`config.mk`:
```
export PLATFORM = ihp-sg13g2
export DESIGN_NAME = sram_write_packer
export DESIGN_NICKNAME = d
export VERILOG_FILES = /design/src/rtl/sram_write_packer.sv
export SDC_FILE = /design/constraint.sdc
export NUM_CORES = 1
export LEC_CHECK = 0
export BUFFER_PORTS_ARGS = -buffer_cell sg13g2_buf_2
export CAP_MARGIN = 25
export CORE_MARGIN = 35
export CORE_UTILIZATION = 50
export DETAILED_ROUTE_END_ITERATION = 8
export HOLD_SLACK_MARGIN = 0.12
export PLACE_DENSITY = 0.8
export SYNTH_ARGS = -nofsm -noshare
export SYNTH_HDL_FRONTEND = slang
export SYNTH_SLANG_ARGS = --single-unit
```
`constraint.sdc`:
```
create_clock -name clock -period 2.6 [get_ports clock]
set_clock_uncertainty 0.05 [all_clocks]
set_input_delay 0.52 -clock clock [delete_from_list [all_inputs] [get_ports clock]]
set_output_delay 0.52 -clock clock [all_outputs]
set_load 0.02 [all_outputs]
```
`src/rtl/sram_write_packer.sv`:
```
// Packs 8-bit pixels into four-pixel {mask, addr, data} SRAM write commands, one frame per start/done handshake.
// Latency: the command is registered on the edge that accepts the 4th pixel; sustains 1 pixel per cycle.
// Backpressure: single-entry output register; only the 4th pixel of a word waits for it to be free or draining.
module sram_write_packer #(
  parameter int          N_PIXEL   = 480000,
  parameter logic [17:0] BASE_ADDR = 18'd0
) (
  input  logic        clock,
  input  logic        reset,
  input  logic        start,
  output logic        start_ack,
  output logic        done,
  input  logic        done_ack,
  input  logic [7:0]  din,
  input  logic        din_valid,
  output logic        din_ready,
  output logic [53:0] dout,
  output logic        valid,
  input  logic        ready
);

  // One extra bit so a frame of exactly 2^18 words can still be counted to completion.
  localparam logic [18:0] N_WORDS = 19'(N_PIXEL / 4);

  typedef enum logic [2:0] {IDLE, ACK, RUN, DONE, DACK} state_t;

  state_t      state;
  state_t      state_n;
  logic [1:0]  lane;
  logic [18:0] wcnt;
  logic [7:0]  pix0;
  logic [7:0]  pix1;
  logic [7:0]  pix2;
  logic        take;
  logic        load;
  logic        last_taken;

  // Lanes 0-2 always have room; lane 3 needs the output register free or emptying this cycle.
  assign din_ready  = (state == RUN) && (wcnt < N_WORDS) &&
                      ((lane != 2'd3) || !valid || ready);
  assign take       = din_valid && din_ready;
  assign load       = take && (lane == 2'd3);
  // Once every word has been loaded, the word still in the register is the last one.
  assign last_taken = (wcnt == N_WORDS) && valid && ready;

  // Next-state logic for the start/run/done handshake sequence.
  always_comb begin
    state_n = state;
    unique case (state)
      IDLE:    if (start)      state_n = ACK;
      ACK:     if (!start)     state_n = RUN;
      RUN:     if (last_taken) state_n = DONE;
      DONE:    if (done_ack)   state_n = DACK;
      DACK:    if (!done_ack)  state_n = IDLE;
      default:                 state_n = IDLE;
    endcase
  end

  // State register with handshake outputs registered from the next state.
  always_ff @(posedge clock or negedge reset) begin
    if (!reset) begin
      state     <= IDLE;
      start_ack <= 1'b0;
      done      <= 1'b0;
    end else begin
      state     <= state_n;
      start_ack <= (state_n == ACK);
      done      <= (state_n == DONE);
    end
  end

  // Pixel lanes, word counter and the single-entry output command register.
  always_ff @(posedge clock or negedge reset) begin
    if (!reset) begin
      lane  <= 2'd0;
      wcnt  <= 19'd0;
      pix0  <= 8'd0;
      pix1  <= 8'd0;
      pix2  <= 8'd0;
      dout  <= 54'd0;
      valid <= 1'b0;
    end else begin
      if ((state == ACK) && (state_n == RUN)) begin
        lane <= 2'd0;
        wcnt <= 19'd0;
      end else if (take) begin
        case (lane)
          2'd0:    pix0 <= din;
          2'd1:    pix1 <= din;
          2'd2:    pix2 <= din;
          default: ;
        endcase
        if (lane == 2'd3) begin
          lane <= 2'd0;
          wcnt <= wcnt + 19'd1;
        end else begin
          lane <= lane + 2'd1;
        end
      end

      // A new load wins over draining, so valid stays high back-to-back.
      if (load) begin
        dout  <= {4'hF, BASE_ADDR + wcnt[17:0], din, pix2, pix1, pix0};
        valid <= 1'b1;
      end else if (valid && ready) begin
        valid <= 1'b0;
      end
    end
  end

endmodule

```
==> results of run 1 <==
-- flip-flops by register name, indices dropped and copies added, names as in the netlist, 2 cells and up --
| name | flops |
|---|---|
| wcnt | 19 |
| pix1 | 8 |
| state | 3 |
| dout | 51 |
| lane | 2 |
| pix0 | 8 |
| pix2 | 8 |
-- cell type report --
class | instances | area (um^2)
fillers | 804 | 6770
repair buffers | 108 | 918
clock inverters | 10 | 54.4
flip-flops and latches | 102 | 5000
multi-input cells | 208 | 2730
inverters | 12 | 65.3
clock buffers | 17 | 392
-- logic make-up after synthesis --
family	share of synthesized area (%)
AO/OA/AOI/OAI	3.47
AND/OR/NAND/NOR	12.7
flip-flops	61.3
multiplexers	17.3
buffers and inverters	5.23
-- power groups by stage --
stage | registers, mW | logic, mW | clock network (mW)
after floorplan | 3.04 | 0.470 | 0
after detailed placement | 2.97 | 0.917 | 0
after global routing | 2.98 | 0.977 | 0.930
final | 2.94 | 0.895 | 0.857
after global placement | 2.95 | 0.895 | 0
after CTS | 2.95 | 0.922 | 0.868
-- worst register-to-register path, stage delays in order, from the launching register on --
cell and delay, ps:
dfrbpq_1 230, nand2b_1 170, nor4_2 220, nand2_1 180
nor4_2 540, mux2_1 280
-- routing by layer --
layer   up-vias  routed length (um)  global-route usage, %
Metal1     1532                   -                      -
Metal2     1379                7590                   11.9
Metal3       45                7000                   8.62
Metal4        0                 226                 0.0446
Metal5        -                   0                      0
-- layout by cell type (no fill, tap or decap) --
cell and n:
buf_2 74, inv_1 22, and2_1 6, nor2b_1 11, nor3_1 5, a22oi_1 1
and4_1 2, dfrbpq_1 102, or4_1 6, nand3b_1 1, a21oi_1 12, mux2_1 78
or3_1 5, and3_2 1, buf_4 1, a221oi_1 1, buf_8 16, and3_1 3
nand3_1 10, nor2_1 13, a21o_1 1, nand2_1 7, buf_1 34, nor4_1 2
o21ai_1 15, nand2b_1 3, nor4_2 4, or2_1 4, nand4_1 17
-- how the worst max path moves through the flow --
| stage | start | end | slack [ps] | cells after the start |
|---|---|---|---|---|
| final | wcnt[8]$_DFFE_PN0P_ | din_ready | 570 | 6 |
| after global routing | wcnt[8]$_DFFE_PN0P_ | din_ready | 450 | 6 |
| after CTS | wcnt[8]$_DFFE_PN0P_ | din_ready | 570 | 6 |
| after detailed placement | ready | dout[24]$_DFFE_PN0P_ | 570 | 9 |
| after global placement | ready | dout[26]$_DFFE_PN0P_ | 620 | 9 |
| after floorplan | din_valid | dout[41]$_DFFE_PN0P_ | 1020 | 8 |
-- per-stage QoR --
step / hold slack [ps] / instances / total power, mW / instance area [um^2]
after global routing: 237 / 457 / 4.88 / 9160
final: 239 / 457 / 4.69 / 9160
after detailed placement: 231 / 430 / 3.89 / 8710
after global placement: 218 / 430 / 3.85 / 8710
after CTS: 242 / 457 / 4.74 / 9160
after floorplan: 210 / 341 / 3.51 / 8160
==> key figures, run 1 <==
Synthesis
  • Synth area leaders: dfrbpq_1 (61%), mux2_1 (17%), buf_16 (2.8%)
  • Cells after synthesis: 341
  • Yosys Warn Count: 1
  • Commonest cells in the netlist: dfrbpq_1 (102), mux2_1 (78), nand4_1 (17), o21ai_1 (15), nor2_1 (13)
  • Synth Flop Type: dfrbpq_1
  • Sequential share of the synthesized area: 61.3%
  • Mapped cell area: 8160 um^2
  • Synth Area per Inst: 23.9 um^2
  • Synth Net Count: 355
  • Area leader, netlist: dfrbpq_1
  • Most numerous cell in the Yosys netlist: dfrbpq_1
  • Synth Register Bits: 102
  • Cell variety after synth: 28
  • Post-synth top area share: 61.3%

Timing
  • Slew Limit Headroom: 73.7%
  • Final Max Slew Viols: 0
  • Max-fanout violation count: 1
  • Final Cycle Share: 78.1%
  • Worst setup margin: 569 ps
  • Slew @ Worst Pin: 660 ps
  • Hold Vio Cnt, Final: 0
  • Peak Freq: 0.492 GHz
  • Fin Setup TNS: 0 ps
  • Final setup viols: 0
  • RSZ-0062 raised after global routing: false
  • Minimum clock period: 2030 ps

Global routing
  • First-pass GRT wire length: 22300 um
  • Via count of the first global-routing pass: 3142
  • Largest net degree at the start of global routing: 17
  • Total GRT Usage: 5.07%
  • Initial antenna violation count: 0
  • GRT Residual Overflow: 0

Cells and area
  • Layout cell share with drive strength beyond 1: 21.0%
  • Antenna Cells: 0
  • Count of nets after finishing: 463
  • Area delta synth->final: 12.3%
  • Final core occ: 57.5%

Floorplanning
  • Io pins: 72
  • Initial Util: 51.2%
  • Tapcells inserted: 0
  • Core box area: 15900 um^2
  • Die X: 198 um
  • Cell Rows: 33
  • Die H: 198 um
  • Die area: 39100 um^2

Critical path
  • Critical path startpoint category: flip-flop
  • Worst r2r dst: pix0[5]$_DFFE_PN0P_
  • Slowest stage cell, crit path: dfrbpq_1
  • Worst path required time: 2030 ps
  • Max stage delay on crit path: 230 ps
  • RR Startpoint: state[2]$_DFF_PN0_
  • Worst-case reg-to-reg path depth: 5
  • Crit path max-delay family: compound AO/OA/AOI/OAI gates
  • Crit. End Element: output port
  • WP data arrival: 1460 ps
  • Register-to-register setup slack: 800 ps
  • CP cell instances: or2_1 -> o21ai_1 -> a21o_1 -> buf_1 -> and3_1 -> buf_2
  • Buf/Inv on CP: 2
  • Worst Path Max Fanout: 7
  • Crit path kind: flip-flop to output port

CTS
  • Sink Count: 102
  • Clock buffer depth: 2
  • Post-CTS Hold Buffers: 0
  • Post-CTS resize count: 0
  • CTS tree: done
  • Root Buffer: buf_4
  • Clock Latency Late Sink: 350 ps
  • Clk slew on worst S/H paths: 40 ps
  • H-tree lvl count: 4
  • CTS buffer count: 17
  • Postcts setup bufs: 0

Drt
  • Via density: 6.47
  • Final ANT Viol Nets: 0
  • Drt pass-1 iters: 4
  • Routed len/inst: 32.4 um
  • Final wirelength: 14800 um
  • DRC: 0
  • Vias: 2956
  • Starting DRT DRC Count: 121

Place
  • I/O Buffers: 71
  • Routability Congestion: 0.511
  • Post-DP HPWL: 11500 um
  • Setup WS pre-CTS: 568 ps

Min path
  • Hold EP: start_ack$_DFF_PN0_
  • Worst hold path depth: 1
  • Worst Hold Class: flip-flop to flip-flop
  • Hold_sp: state[1]$_DFF_PN0_

Power
  • Switching power: 1.02 mW
  • Leakage dissipation: 480 nW
  • Internal power: 3.67 mW
  • Combinational fraction of design power: 19.1%
  • VDD IR-drop max: 6.14 mV
  • Clock group share of total power: 18.3%
  • Switch share: 21.7%
  • Sequential share of power: 62.7%
  • Pwr per Cell Area: 512 nW/um^2

Outcome
  • Status: finished with violations
  • Failing checks: max-fanout violations

Job
  • Max-cap check violation count: 0
Note: power is estimated with default switching activity, not from simulation.
==> inputs of run 2 (changes only) <==
Clock period 2.6 ns to 2 ns, I/O delays scaled along.
==> run 2 against run 1 <==
  * The flow still finishes with violations (max-fanout violations)
  * Power up 30%
  * Critical endpoint unchanged
  * Sequential power is 30% higher
  * Highest routed layer unchanged
  * Worst setup slack worse by 460 ps
  * Count of clock-buffer cells in the layout unchanged
  * Register-to-register slack worse by 490 ps
  * Clock power grew 31%
  * First-iteration DRC count is 38% higher
==> key figures, run 2 (synthesized netlist as in run 1, its figures left out) <==
Critical path
  • Crit. End Element: output port (unchanged)
  • Worst-case reg-to-reg path depth: 6 (was 5)
  • Worst r2r dst: dout[0]$_DFFE_PN0P_ (was pix0[5]$_DFFE_PN0P_)
  • Max stage delay on crit path: 230 ps (about the same)
  • Setup crit start: wcnt[8]$_DFFE_PN0P_ (unchanged)
  • Worst path required time: 1550 ps (was 2030 ps)
  • Slowest stage cell, crit path: dfrbpq_1 (unchanged)
  • Crit path kind: flip-flop to output port (unchanged)
  • Critical path startpoint category: flip-flop (unchanged)
  • Worst Path Max Fanout: 8 (was 7)
  • Register-to-register setup slack: 310 ps (was 800 ps)
  • RR Startpoint: state[2]$_DFF_PN0_ (unchanged)
  • Worst setup path endpoint: din_ready (unchanged)
  • WP data arrival: 1440 ps (was 1460 ps)
  • CP cell instances: or2_1 -> o21ai_1 -> a21o_2 -> buf_1 -> and3_1 -> buf_2 (was or2_1 -> o21ai_1 -> a21o_1 -> buf_1 -> and3_1 -> buf_2)

Timing
  • Slew @ Worst Pin: 387 ps (was 660 ps)
  • Final Cycle Share: 94.4%
  • Fin Setup TNS: 0 ps (unchanged)
  • Peak Freq: 0.530 GHz
  • Minimum clock period: 1890 ps
  • Max-fanout violation count: 1 (unchanged)
  • RSZ-0062 raised after global routing: false (unchanged)
  • Slew Limit Headroom: 84.6% (was 73.7%)
  • Final Max Slew Viols: 0 (unchanged)
  • Hold_ws: 176 ps (was 239 ps)
  • Final setup viols: 0 (unchanged)
  • Hold Vio Cnt, Final: 0 (unchanged)

Cells and area
  • Count of nets after finishing: 468 (was 463)
  • Commonest non-fill, non-tap cell in the layout: dfrbpq_1 (unchanged)
  • Area delta synth->final: 13.1% (was 12.3%)
  • Layout cell share with drive strength beyond 1: 21.4% (was 21.0%)
  • Top reg by flops: dout (unchanged)
  • Most frequent cells in the layout: dfrbpq_1 (102), mux2_1 (78), buf_2 (74), buf_1 (37), inv_1 (22) (was dfrbpq_1 (102), mux2_1 (78), buf_2 (74), buf_1 (34), inv_1 (22))
  • Final core occ: 57.9% (was 57.5%)
  • Biggest regs: dout x51, wcnt x19 (unchanged)
  • Antenna Cells: 0 (unchanged)
  • Number of flip-flops in the largest register: 51 (unchanged)

Global routing
  • Total GRT Usage: 5.10% (was 5.07%)
  • GRT Residual Overflow: 0 (unchanged)
  • Largest net degree at the start of global routing: 17 (unchanged)
  • Initial antenna violation count: 0 (unchanged)
  • Via count of the first global-routing pass: 3135 (was 3142)
  • Metal2 usage: 12.3% (was 11.9%)
  • First-pass GRT wire length: 22500 um (was 22300 um)
  • Layer with the highest usage: Metal2 (unchanged)
  • GR Layer Usage Metal4: 0% (was 0.0446%)
  • Metal3 GRT Util: 8.47% (was 8.62%)

Drt
  • Drt pass-1 iters: 5 (was 4)
  • Via density: 6.46 (was 6.47)
  • Starting DRT DRC Count: 167 (was 121)
  • Routed len/inst: 32.6 um (was 32.4 um)
  • DRC: 0 (unchanged)
  • Final ANT Viol Nets: 0 (unchanged)
  • Vias: 2985 (was 2956)
  • Final wirelength: 15100 um (was 14800 um)

Min path
  • Worst Hold Class: input port to flip-flop (was flip-flop to flip-flop)

Power
  • Leakage dissipation: 482 nW (was 480 nW)
  • VDD IR-drop max: 9.48 mV (was 6.14 mV)
  • Pwr per Cell Area: 663 nW/um^2 (was 512 nW/um^2)

Floorplanning
  • Die H: 198 um (unchanged)
  • Tapcells inserted: 0 (unchanged)
  • Io pins: 72 (unchanged)
  • Die X: 198 um (unchanged)
  • Cell Rows: 33 (unchanged)
  • Core box area: 15900 um^2 (unchanged)
  • Die area: 39100 um^2 (unchanged)
  • Initial Util: 51.2% (unchanged)

Place
  • I/O Buffers: 71 (unchanged)
  • Post-DP HPWL: 11600 um (was 11500 um)
  • Routability Congestion: 0.512 (was 0.511)

CTS
  • Sink Count: 102 (unchanged)
  • CTS buffer count: 17 (unchanged)
  • Clock Latency Late Sink: 340 ps (was 350 ps)
  • Clock buffer depth: 2 (unchanged)
  • Clk slew on worst S/H paths: 40 ps (about the same)
  • CTS tree: done (unchanged)
  • H-tree lvl count: 4 (unchanged)
  • Root Buffer: buf_4 (unchanged)

Outcome
  • Status: finished with violations (unchanged)
  • Failing checks: max-fanout violations (unchanged)

Job
  • Max-cap check violation count: 0 (unchanged)
==> run 2: per-layer routing <==
metal | wire (um) | vias up
Metal5 | 0 | -
Metal4 | 220 | 0
Metal3 | 6920 | 52
Metal2 | 7940 | 1392
Metal1 | - | 1541
==> run 2: stage by stage <==
stage | cells | setup slack [ps] | power, mW | cell area, um^2
global placement | 435 | 242 | 5.01 | 8770
detailed placement | 435 | 203 | 5.05 | 8770
floorplan | 341 | 538 | 4.57 | 8160
CTS | 462 | 63.0 | 6.17 | 9220
finish | 462 | 112 | 6.11 | 9220
global route | 462 | 4.22 | 6.35 | 9220
==> run 2: worst max-delay path, delay by kind of cell (launching register included) <==
kind / cells / cell delay [ps]
simple gates: 2 / 290
buf+inv: 2 / 250
flops: 1 / 230
compound gates: 2 / 330
==> run 2: report_power, final <==
part | switching (mW) | internal, mW
Sequential | 0.236 | 3.59
Combinational | 0.592 | 0.575
Clock | 0.502 | 0.619
Total | 1.33 | 4.78
==> run 2: worst min-delay path by stage <==
stage | slack (ps) | end | depth (start not counted) | from
final | 180 | state[2]$_DFF_PN0_ | 2 | done_ack
after global routing | 150 | state[2]$_DFF_PN0_ | 2 | done_ack
after CTS | 160 | start_ack$_DFF_PN0_ | 3 | start
after detailed placement | 220 | dout[49]$_DFFE_PN0P_ | 1 | dout[49]$_DFFE_PN0P_
after global placement | 220 | dout[49]$_DFFE_PN0P_ | 1 | dout[49]$_DFFE_PN0P_
after floorplan | 210 | start_ack$_DFF_PN0_ | 1 | state[1]$_DFF_PN0_
==> run 2: area by class of cell <==
type	instances	area [um^2]
Clock buffer	17	392
Timing Repair Buffer	113	978
Inverter	12	65.3
Multi-Input combinational cell	208	2740
Sequential cell	102	5000
Fill cell	773	6700
Clock inverter	10	54.4
==> run 2: repair_timing <==
item,CTS,global route
endpoints found under the setup margin,0,1
gates resized for setup,0,1
hold buffers,0,0
setup buffers,0,0
endpoints found under the hold margin,0,0
